==> src/rtl/dispatch_demux1x4.sv <==
`default_nettype none
// ============================================================================
// Module      : dispatch_demux1x4
// Description : 1-to-4 dispatch demultiplexer with one-entry registered
//               holding slot per output port and per-port delivery counters.
//               A word on indata is steered to the port selected by control.
//               Each port slot is an EMPTY/FULL state machine. A FULL slot
//               whose consumer is ready can be refilled in the same cycle,
//               so a port can stream one word per cycle with no bubble.
// Ports       : clk        - single clock, rising edge
//               reset_n    - synchronous active-low reset
//               indata     - input word (WIDTH)
//               control    - destination select, 0..3 -> out1..out4
//               in_valid   - indata/control valid
//               in_ready   - selected port can take the word this cycle
//               out1..out4 - per-port registered data (WIDTH)
//               out_valid  - bit k-1 set when outk holds an undelivered word
//               out_ready  - bit k-1 set when consumer of outk accepts
//               cnt1..cnt4 - per-port delivered-word counters (CNTW, wrap)
//               busy       - any port holds an undelivered word
// Revision    : 1.0 - initial release
// ============================================================================
module dispatch_demux1x4 #(
    parameter int WIDTH = 32,
    parameter int CNTW  = 8
) (
    input  logic             clk,
    input  logic             reset_n,
    input  logic [WIDTH-1:0] indata,
    input  logic [1:0]       control,
    input  logic             in_valid,
    output logic             in_ready,
    output logic [WIDTH-1:0] out1,
    output logic [WIDTH-1:0] out2,
    output logic [WIDTH-1:0] out3,
    output logic [WIDTH-1:0] out4,
    output logic [3:0]       out_valid,
    input  logic [3:0]       out_ready,
    output logic [CNTW-1:0]  cnt1,
    output logic [CNTW-1:0]  cnt2,
    output logic [CNTW-1:0]  cnt3,
    output logic [CNTW-1:0]  cnt4,
    output logic             busy
);

    localparam logic [0:0] ST_EMPTY = 1'b0;
    localparam logic [0:0] ST_FULL  = 1'b1;

    logic [3:0]       w_full;
    logic             w_in_fire;
    logic [WIDTH-1:0] w_dout [4];
    logic [CNTW-1:0]  w_cnt  [4];

    // The selected slot can take a word if it is empty, or if it is full but
    // its word leaves this very cycle. Deliberately independent of in_valid.
    assign in_ready  = ~w_full[control] | out_ready[control];
    assign w_in_fire = in_valid & in_ready;

    generate
        for (genvar k = 0; k < 4; k++) begin : g_port
            logic [0:0]       r_state;
            logic [0:0]       w_state_nxt;
            logic             w_valid;
            logic             w_load;
            logic             w_pfire;
            logic [WIDTH-1:0] r_data;
            logic [CNTW-1:0]  r_cnt;

            // Only the port named by control is ever written.
            assign w_load  = w_in_fire & (control == 2'(k));
            assign w_pfire = w_valid & out_ready[k];

            // State register
            always_ff @(posedge clk) begin
                if (!reset_n) begin
                    r_state <= ST_EMPTY;
                end else begin
                    r_state <= w_state_nxt;
                end
            end

            // Next-state logic: a load wins over a drain, so a simultaneous
            // drain and refill keeps the slot FULL with the new word.
            always_comb begin
                w_state_nxt = r_state;
                case (r_state)
                    ST_EMPTY: begin
                        if (w_load) begin
                            w_state_nxt = ST_FULL;
                        end
                    end
                    ST_FULL: begin
                        if (w_pfire && !w_load) begin
                            w_state_nxt = ST_EMPTY;
                        end
                    end
                    default: w_state_nxt = ST_EMPTY;
                endcase
            end

            // Output logic
            always_comb begin
                w_valid = (r_state == ST_FULL);
            end

            // Data is only written on a load; a drain leaves the last word
            // visible on the port.
            always_ff @(posedge clk) begin
                if (!reset_n) begin
                    r_data <= '0;
                end else if (w_load) begin
                    r_data <= indata;
                end
            end

            // Delivered-word counter, free-running wrap.
            always_ff @(posedge clk) begin
                if (!reset_n) begin
                    r_cnt <= '0;
                end else if (w_pfire) begin
                    r_cnt <= r_cnt + CNTW'(1);
                end
            end

            assign w_full[k]    = w_valid;
            assign out_valid[k] = w_valid;
            assign w_dout[k]    = r_data;
            assign w_cnt[k]     = r_cnt;
        end
    endgenerate

    assign out1 = w_dout[0];
    assign out2 = w_dout[1];
    assign out3 = w_dout[2];
    assign out4 = w_dout[3];

    assign cnt1 = w_cnt[0];
    assign cnt2 = w_cnt[1];
    assign cnt3 = w_cnt[2];
    assign cnt4 = w_cnt[3];

    assign busy = |out_valid;

endmodule
`default_nettype wire

==> config.mk <==
export PLATFORM = asap7
export DESIGN_NAME = dispatch_demux1x4
export DESIGN_NICKNAME = d
export VERILOG_FILES = /design/src/rtl/dispatch_demux1x4.sv
export SDC_FILE = /design/constraint.sdc
export NUM_CORES = 1
export LEC_CHECK = 0
export ABC_AREA = 1
export BUFFER_PORTS_ARGS = -buffer_cell BUFx4_ASAP7_75t_R
export CORE_ASPECT_RATIO = 0.8
export CORE_MARGIN = 1
export CORE_UTILIZATION = 56
export CORNER = BC
export CTS_CLUSTER_SIZE = 12
export DETAILED_ROUTE_END_ITERATION = 7
export PLACE_DENSITY = 0.82
export SYNTH_ARGS = -nofsm -noshare
export SYNTH_HDL_FRONTEND = slang
export SYNTH_SLANG_ARGS = --single-unit
==> constraint.sdc <==
# times in ps, capacitances in fF
create_clock -name clk -period 210 [get_ports clk]
set_input_delay 0 -clock clk [delete_from_list [all_inputs] [get_ports clk]]
set_output_delay 0 -clock clk [all_outputs]
set_load 1 [all_outputs]
Word-level counts from Yosys, hierarchy flattened. Index checks and enable logic that the tools add are counted.

Equality and inequality tests: 3. Multiplexer cells: 16. Add/sub/neg operators: 4. Reduce and logical (&&, ||, !) cells: 10. Bitwise gates (word level): 15. Order comparisons: 1.

Operators by type and width (count): adder 8 x 1 -> 8 bit, second input constant (4); 2-to-1 mux 1 bit (10); AND 1 bit (9); case mux 1 bit (2 select lines) (4); inverter 1 bit (5); binary-select mux 1 bit (select 2 bit) (2); == test 2 bit, second input constant (2); logical AND 1 bit (4); zero test 1 bit (4); OR reduction 4 bit (1); less-than comparator 2 x 3 -> 1 bit, second input constant (1); == test 2 x 1 -> 1 bit, second input constant (1); zero test 2 bit (1); bitwise OR 1 bit (1).

Logic and storage cells: 61. Output and inout port bits: 166. Register bits: 164. Input port bits: 41.

Logic depth before layout (Yosys ltp). Gate-level depths: netlist of run 1.

Depth after elaboration: 10. Depth in mapped cells: 10. Mapped depth without buffers: 7.

Worst setup path after synthesis of run 1. OpenSTA, ideal clock, no wires.

Path kind: reg-to-reg. From: register g_port[1].r_state. To: register g_port[1].r_data[10] (netlist: out2[10]). Library setup time: 13.9 ps. Path slack: 16.8 ps. Cell stages (with the launch flop): 10. Arrival: 179.3 ps. Period minus slack after synthesis: 193.2 ps. Required time: 196.1 ps. Path buffers: 2. Cell sequence: DFFHQNx1 -> INVx1 -> NAND2x1 -> AOI21x1 -> NOR2x1 -> OAI21x1 -> BUFx3 -> BUFx3 -> OAI21x1 -> AOI21x1.

Longest elaborated chain between the ends: 6.

Ends and longest elaborated chain: start: declaration (RTL line 61) `logic [0:0] r_state;`; start signal: assignment (RTL line 78) `r_state <= w_state_nxt;`; binary-select mux 1 bit (select 2 bit) (RTL line 56) `assign in_ready = ~w_full[control] | out_ready[control];`; 2-to-1 mux 1 bit (not written as such) (RTL line 56); inverter 1 bit (RTL line 56); bitwise OR 1 bit (RTL line 56); AND 1 bit (RTL line 57) `assign w_in_fire = in_valid & in_ready;`; AND 1 bit (RTL line 70) `assign w_load = w_in_fire & (control == 2'(k));`; end signal: assignment (RTL line 112) `r_data <= indata;`; end: declaration (RTL line 66) `logic [WIDTH-1:0] r_data;`.

Every way passes these cells. The select of a mux whose other input is x is not followed. A chain may end at the register's enable or synchronous reset.

Worst setup path after layout of run 1.
From: register g_port[1].r_state. To: register g_port[3].r_data[27] (netlist: out4[27]).

Longest elaborated chain between the ends: 6.

Ends and longest elaborated chain (RTL line): binary-select mux 1 bit (select 2 bit) (56); 2-to-1 mux 1 bit (not written as such) (56); inverter 1 bit (56); bitwise OR 1 bit (56); AND 1 bit (57); AND 1 bit (70); end signal: assignment (112); end: declaration (66).

Every way passes these cells. The select of a mux whose other input is x is not followed.

==> results.ini, run 1 <==
[critical_path]
cp-end-kind=flop
rr_worst_depth=8
cp_max_fo=41
rrSetupSlack_ps=2
required_ps=259
crit_type=flop to flop
cp-start-kind=flop
worstPathArrival_ps=257
timing.rr.end=out4[27]$_SDFFE_PN0P_
reg2reg_from=g_port[1].r_state$_SDFF_PN0_

[clock_tree]
cts_tree=built
cts.clk_slew.worst_paths_ps=16
numCtsBuffers=17
postCtsSetupBuffers=0
cts_root_buf=BUFx4
worstSkewPairLatency_ps=63
clock_sinks=164
htreeDepth=4
clock_tree.buffer_depth=2

[worst_hold_path]
whs_endpoint=out3[13]$_SDFFE_PN0P_
hold_start=indata[13]
hold_path_depth=6
hold_class=input port to flop

[power]
pwr-share-comb_pct=17.5
swShare_pct=28.80
leakagePower_nw=110.8
power_w=0.002973
clkPwrFrac_pct=40.9
p_seq_share_pct=41.5
power.density_nw_per_um2=17370
irDropWorstVdd_mv=9.216
p_int_w=0.002117
power_switching_w=0.0008564

[cells_and_area]
area_growth_pct=30.16
antennaDiodeCount=0
finalNetCount=1373
regArea_sq_um=47.85
final_common_cell=BUFx4
drive_above_1_share_pct=35.71
layout_common_cells=207 x BUFx4, 179 x INVx1, 162 x DFFHQNx1
num-fill-cells=1017
multi_input_area_sq_um=67.43

[timing]
min_period_ps=208.4
rsz0062_at_grt=false
final.setup.tns_ps=0
finalClockSkew_ps=3.815
post-route-period-util_pct=99.23
finalSetupViolCount=0
maxClockFrequency_ghz=4.799
finalHoldViolCount=0
worst_slew_pin_slew_ps=125.0
final_max_slew_viol_count=0
relSlewSlack_pct=60.94

[detailed_routing]
wl_per_cell_um=2.078
drc=0
wl_m2_um=1100
drt_iter0_drc=196
wl_um=3001
wl_m4_um=350
dr.pass1.iters=4
ant_nets=0
wl_m3_um=1451
via_per_inst=6.920
vias=9993

[global_routing]
m3_usage_pct=24.70
gr-usage-m2_pct=27.91
top_usage_layer=M2
grt_max_degree=42
grt_pass1_vias=9437
grt_util_all_layers_pct=12.27
grt_overflow_total=0
grt_util_m4_pct=4.511
grt_pass1_wl_um=4748

[logic_synthesis]
synth-seq-area-share_pct=36.35
synth_warnings=1
ys_types=20
synth_ff_type=DFFHQNx1
syn_nets=1049
syn_area_per_cell_sq_um=0.1305
syn_area_sq_um=131.6
netlist_instances=1008
synth-seq-cells=164
synthArstFlopShare_pct=0

[outcome]
status=finished clean

[floorplanning]
dieWidth_um=19.14
rows=50
fp.dieH_um=15.71
ios=207
die_area_sq_um=300.6
initial_core_util_pct=57.11
core_sq_um=230.4

[placement]
hpwl_um=2075
numPortBuffers=206
gp_congestion=0.5472

[flow_run]
drv_cap=0

[power groups by stage]
| stage | Sequential, W | Clock (W) | Combinational [W] |
|---|---|---|---|
| 2_1_floorplan | 0.00127 | 0 | 0.000339 |
| 5_1_grt | 0.00124 | 0.00126 | 0.000541 |
| 4_1_cts | 0.00124 | 0.00122 | 0.000520 |
| 6_report | 0.00124 | 0.00122 | 0.000521 |
| 3_3_place_gp | 0.00127 | 0 | 0.000464 |
| 3_5_place_dp | 0.00127 | 0 | 0.000465 |
[synthesized netlist by cell type (8+ instances only)]
library cell	count	area, sq um
INVx1	183	8.004
DFFHQNx1	164	47.82
AOI21x1	149	17.38
OAI21x1	141	16.45
NAND3x1	132	21.17
BUFx2	89	6.488
NOR2x1	47	4.112
NAND2x1	25	2.187
OA21x2	20	2.041
BUFx3	16	1.400
AND3x1	12	1.050
AO21x1	8	0.6998
[layer usage]
layer,share of wire [%],vias up
M7,0,-
M6,0,0
M5,3.3,0
M4,12,117
M3,48,694
M2,37,5308
M1,-,3874
[worst max path at each step]
stage | from | to | slack, ps | cells past startpoint
floorplan | g_port[1].r_state$_SDFF_PN0_ | out2[10]$_SDFFE_PN0P_ | 17 | 9
global placement | g_port[3].r_state$_SDFF_PN0_ | out4[3]$_SDFFE_PN0P_ | 24 | 8
detailed placement | g_port[1].r_state$_SDFF_PN0_ | out4[2]$_SDFFE_PN0P_ | 22 | 8
CTS | g_port[1].r_state$_SDFF_PN0_ | out3[11]$_SDFFE_PN0P_ | 11 | 9
global route | g_port[1].r_state$_SDFF_PN0_ | out2[12]$_SDFFE_PN0P_ | 1 | 9
finish | g_port[1].r_state$_SDFF_PN0_ | out4[27]$_SDFFE_PN0P_ | 2 | 8
[worst max-delay path, stage by stage (launching register included)]
cell	delay [ps]
DFFHQNx2	50
INVx1	14
NAND2x1	9
AOI21x1	9
NOR2x1	11
OAI21x1	15
BUFx6f	21
OAI21x1	17
AOI21x1	10
[per-stage QoR]
| stage | setup WS (ps) | hold slack [ps] | instances | cell area [sq um] | util, % |
|---|---|---|---|---|---|
| finish | 1.625 | 2.138 | 1444 | 171.2 | 74.33 |
| CTS | 10.98 | 0.5958 | 1444 | 171.2 | 74.32 |
| detailed placement | 22.36 | 29.89 | 1258 | 153.2 | 66.51 |
| global route | 1.434 | 0.1024 | 1444 | 171.2 | 74.33 |
| floorplan | 16.80 | 9.674 | 1008 | 131.6 | - |
| global placement | 23.76 | 29.74 | 1258 | 153.2 | 66.51 |
[area by class of cell]
type	count	share of cell area (%)
clock inverters	11	1.167
multi-input cells	552	39.38
well taps	100	1.703
repair buffers	413	22.32
inverters	184	4.751
clock buffers	20	2.733
flip-flops and latches	164	27.95
[flip-flops by register name, indices dropped and copies added, names as in the netlist]
register,flops
cnt3,8
out2,32
cnt2,8
g_port.r_state,4
out4,32
cnt1,8
out1,32
out3,32
cnt4,8
[logic make-up after synthesis]
group / count (synthesis) / synth area share, %
AO/OA/AOI/OAI: 322 / 28.15
flip-flops: 164 / 36.35
buffers and inverters: 292 / 12.39
AND/OR/NAND/NOR: 226 / 22.62
XOR/XNOR: 4 / 0.4876
[timing repair]
action,in CTS,in global routing
gates resized for setup,0,2
endpoints found under the setup margin,0,1
hold buffers,155,0
hold endpoints to repair,161,0
Power figures use the tool's default switching activity.
==> run 2, diff against run 1 <==
Settings changed: BUFFER_PORTS_ARGS -buffer_cell BUFx4_ASAP7_75t_R to unset, CORE_UTILIZATION 56 to 64, DONT_BUFFER_PORTS set to 1, PLACE_DENSITY 0.82 to 0.87.
==> run 2 against run 1 <==
Against the previous run:
- the run now ends with hold timing unresolved
- clock-buffer cell count increased by 6
- combinational power down 3%
- critical path depth up 1
- flip-flop and latch count did not move
- non-clock buffer count down 102
- first-iteration DRC count decreased by 16%
- highest routed layer is now M6
==> results.ini, run 2 (synthesis results as in run 1) <==
[cells_and_area]
drive_above_1_share_pct=30.68
antennaDiodeCount=0
final_common_cell=BUFx2
layout_common_cells=258 x BUFx2, 179 x INVx1, 164 x DFFHQNx1
finalNetCount=1271
area_growth_pct=20.20

[critical_path]
rrSetupSlack_ps=0.3
worstPathArrival_ps=258
rr_worst_depth=9
timing.rr.end=out3[3]$_SDFFE_PN0P_
cp-start-kind=flop
cp_max_fo=11
reg2reg_from=g_port[1].r_state$_SDFF_PN0_
cp-end-kind=flop
crit_type=flop to flop
required_ps=259

[clock_tree]
cts_tree=built
numCtsBuffers=17
cts_root_buf=BUFx4
worstSkewPairLatency_ps=63
clock_tree.buffer_depth=2
cts.clk_slew.worst_paths_ps=14
htreeDepth=4
clock_sinks=164

[placement]
hpwl_um=1908
place_ws_ps=19.64
numPortBuffers=0
gp_congestion=0.5693

[global_routing]
grt_pass1_vias=9052
grt_max_degree=44
grt_util_all_layers_pct=13.91
grt_overflow_total=0
grt_pass1_wl_um=4790

[detailed_routing]
ant_nets=0
wl_um=3333
vias=10120
drt_iter0_drc=164
via_per_inst=7.578
wl_per_cell_um=2.495
dr.pass1.iters=4
drc=0

[floorplanning]
rows=47
die_area_sq_um=267.2
fp.dieH_um=14.82
ios=207
core_sq_um=202.8
dieWidth_um=18.03
initial_core_util_pct=64.86

[power]
irDropWorstVdd_mv=15.02
power.density_nw_per_um2=17970
leakagePower_nw=97.59

[timing]
worst_slew_pin_slew_ps=181.3
rsz0062_at_grt=true
finalClockSkew_ps=4.180
maxClockFrequency_ghz=4.769
min_period_ps=209.7
final_max_slew_viol_count=0
finalSetupViolCount=0
relSlewSlack_pct=43.34
post-route-period-util_pct=99.84
finalHoldViolCount=1
fin_ws_ps=0.3311
holdWs_ps=-0.09069

[outcome]
violations=hold timing
status=finished, violations left

[worst_hold_path]
hold_start=control[1]
hold_path_depth=4
hold_class=input port to flop
whs_endpoint=out4[27]$_SDFFE_PN0P_

[flow_run]
drv_cap=0

==> run 2: cell types whose count changed in the layout (fill, tap and decap cells not counted), moves of 3 or more <==
cell     previous run  this run
BUFx4             207         1
BUFx12f             0         3
BUFx4f              0         3
NAND3x1           132       127
NAND3x2             0         5
BUFx2             155       258
==> run 2: layer usage <==
layer | wire [um] | global-route usage, %
M5 | 151 | 3.731
M2 | 996 | 29.39
M3 | 1675 | 28.35
M7 | 0 | 0
M4 | 506 | 6.429
M6 | 2 | 0
==> run 2: area by class of cell <==
type | instances | area, sq um
Sequential cell | 164 | 47.82
Multi-Input combinational cell | 552 | 68.09
Fill cell | 742 | 44.70
Tap cell | 94 | 2.741
Inverter | 184 | 8.136
Clock inverter | 5 | 0.4520
Clock buffer | 26 | 4.753
Timing Repair Buffer | 311 | 26.14
==> run 2: timing repair <==
| item | 4_1_cts | 5_1_grt |
|---|---|---|
| hold buffers | 215 | 43 |
| setup endpoints to repair | 0 | 21 |
| resized for setup | 0 | 14 |
| setup buffers | 0 | 9 |
| hold endpoints to repair | 164 | 55 |
==> run 2: metrics by stage <==
| stage | instance area [sq um] | setup TNS [ps] | util, % | instances | power (W) |
|---|---|---|---|---|---|
| floorplan | 131.6 | 0 | - | 1008 | 0.001612 |
| global placement | 131.6 | 0 | 64.90 | 1037 | 0.001617 |
| detailed placement | 131.6 | 0 | 64.90 | 1037 | 0.001619 |
| CTS | 152.5 | 0 | 75.19 | 1283 | 0.002789 |
| global route | 158.1 | -52.48 | 77.96 | 1336 | 0.002894 |
| finish | 158.1 | 0 | 77.96 | 1336 | 0.002842 |
==> run 2: where the power goes <==
part           switching (W)  internal [W]  leakage (nW)  total, W
logic               0.000323      0.000182          65.9  0.000505
clock network       0.000467      0.000633          4.77   0.00110
registers          0.0000116       0.00123          27.0   0.00124
total               0.000801       0.00204          97.6   0.00284
==> run 2: worst max-delay path: stages, from the launching register on <==
cell and delay, ps:
DFFHQNx1 48, NOR2x1 14, OAI21x1 11, NAND2x1 11, AOI21x1 25, BUFx24 28, BUFx4f 18, NAND3x1 6
BUFx2 18, AOI21x1 8
==> run 2: worst max-delay path by stage <==
stage | from | endpoint | slack (ps) | cells past startpoint
3_3_place_gp | g_port[3].r_state$_SDFF_PN0_ | out3[16]$_SDFFE_PN0P_ | 23 | 9
5_1_grt | g_port[1].r_state$_SDFF_PN0_ | out3[3]$_SDFFE_PN0P_ | -6 | 9
4_1_cts | g_port[3].r_state$_SDFF_PN0_ | out4[29]$_SDFFE_PN0P_ | 4 | 10
6_report | g_port[1].r_state$_SDFF_PN0_ | out3[3]$_SDFFE_PN0P_ | 0.3 | 9
2_1_floorplan | g_port[1].r_state$_SDFF_PN0_ | out2[10]$_SDFFE_PN0P_ | 17 | 9
3_5_place_dp | g_port[3].r_state$_SDFF_PN0_ | out3[16]$_SDFFE_PN0P_ | 20 | 9
==> run 3, diff against run 2 <==
Settings changed: BUFFER_PORTS_ARGS set to -buffer_cell BUFx4_ASAP7_75t_R, CORE_UTILIZATION 64 to 56, DONT_BUFFER_PORTS 1 to unset.
==> run 3 against run 2 <==
Against the previous run:
- worst setup slack got worse by 4.1 ps
- cell count rose by 8.2%
- sequential power about the same
- clock power increased by 9%
- largest cell class unchanged
- critical endpoint is now out2[18]$_SDFFE_PN0P_
- the flow finishes with violations (setup timing)
==> results.ini, run 3 (synthesis results as in run 1) <==
[detailed_routing]
drc=0
via_per_inst=7.028
drt_iter0_drc=151
dr.pass1.iters=4
vias=10160
wl_um=3037
ant_nets=0
wl_per_cell_um=2.100

[cells_and_area]
drive_above_1_share_pct=35.66
layout_common_cells=207 x BUFx4, 179 x INVx1, 164 x DFFHQNx1
finalNetCount=1376
final_common_cell=BUFx4
area_growth_pct=30.37
antennaDiodeCount=0
final_util_pct=74.45
finalInstanceArea_sq_um=171.5

[floorplanning]
dieWidth_um=19.14
initial_core_util_pct=57.11
die_area_sq_um=300.6
core_sq_um=230.4
rows=50
ios=207
fp.dieH_um=15.71

[placement]
placedInstanceArea_sq_um=153.7
place_ws_ps=13.32
numPortBuffers=206
hpwl_um=2090
gp_congestion=0.5638

[timing]
finalClockSkew_ps=3.622
holdWs_ps=3.719
worst_slew_pin_slew_ps=100.6
finalHoldViolCount=0
final_max_slew_viol_count=0
finalSetupViolCount=1
rsz0062_at_grt=true
maxClockFrequency_ghz=4.677
fin_ws_ps=-3.803
post-route-period-util_pct=101.8
relSlewSlack_pct=68.57
min_period_ps=213.8

[outcome]
violations=setup timing
status=finished, violations left

[critical_path]
cp_max_fo=16
cp-start-kind=flop
worstPathArrival_ps=263
reg2reg_from=g_port[1].r_state$_SDFF_PN0_
startpoint=g_port[1].r_state$_SDFF_PN0_
cp-end-kind=flop
crit_type=flop to flop
required_ps=259

[global_routing]
m3_usage_pct=24.54
grt_pass1_wl_um=4781
grt_overflow_total=0
grt_max_degree=58
gr-usage-m2_pct=28.34
grt_pass1_vias=9587
top_usage_layer=M2
grt_util_m4_pct=4.550
grt_util_all_layers_pct=12.36

[power]
power_w=0.002971
leakagePower_nw=112.0
irDropWorstVdd_mv=6.808
power.density_nw_per_um2=17320

[clock_tree]
cts_root_buf=BUFx4
cts_tree=built
worstSkewPairLatency_ps=62
numCtsBuffers=17
htreeDepth=4
clock_tree.buffer_depth=2
cts.clk_slew.worst_paths_ps=13
clock_sinks=164

[worst_hold_path]
hold_start=out_ready[2]
hold_class=input port to flop

[flow_run]
drv_cap=0

run 3: changes by cell type in the layout (fill, tap and decap cells not counted):
cell / previous run / this run
INVx5: 3 / 1
INVx6: 0 / 3
BUFx2: 258 / 151
BUFx3: 29 / 33
INVx3: 3 / 4
BUFx4: 1 / 207
BUFx12f: 3 / 2
NAND3x2: 5 / 0
BUFx12: 2 / 1
NAND3x1: 127 / 132
BUFx16f: 2 / 1
BUFx24: 2 / 4
run 3: power breakdown:
| group | internal [W] | switching (W) | leakage, nW |
|---|---|---|---|
| Sequential | 0.00123 | 0.0000105 | 27.0 |
| Clock | 0.000712 | 0.000489 | 5.46 |
| Combinational | 0.000218 | 0.000315 | 79.6 |
| Total | 0.00216 | 0.000815 | 112 |
run 3: worst paths after layout:
kind / end / slack [ps] / cells after the start
setup / recovery: out2[18]$_SDFFE_PN0P_ / -4 / 9
hold / removal: cnt3[6]$_SDFFE_PN0P_ / 4 / 6
setup reg to reg: out2[18]$_SDFFE_PN0P_ / -4 / 9
hold reg to reg: out3[27]$_SDFFE_PN0P_ / 43 / 3
run 3: per-layer routing:
metal  routed length, um  part of all wire (%)
M6                     0                     0
M7                     0                     0
M5                    96                   3.2
M3                  1456                    48
M2                  1120                    37
M4                   363                    12
run 3: through the flow:
| step | std cells | setup TNS, ps |
|---|---|---|
| after global routing | 1446 | -23.25 |
| after CTS | 1440 | 0 |
| after floorplan | 1008 | 0 |
| after detailed placement | 1260 | 0 |
| after global placement | 1260 | 0 |
| final | 1446 | -3.803 |
run 3: critical path, cell delays in order, from the launching register on:
cell      delay [ps]
DFFHQNx1          47
NOR2x1            14
OAI21x1           11
NAND2x1           11
AOI21x1           16
BUFx6f            23
BUFx6f            26
NAND3x1            9
BUFx2             16
AOI21x1           10
run 3: final cells by class:
type	count	area, sq um
multi-input cells	552	67.43
fillers	981	58.86
flip-flops and latches	164	47.82
repair buffers	416	39.42
inverters	184	8.136
clock buffers	23	5.103
well taps	100	2.916
clock inverters	7	0.6707
run 3: what timing repair did:
action,in CTS,in global routing
endpoints found under the setup margin,0,35
hold buffers,150,0
setup buffers,0,6
hold endpoints to repair,161,0
gates resized for setup,0,4
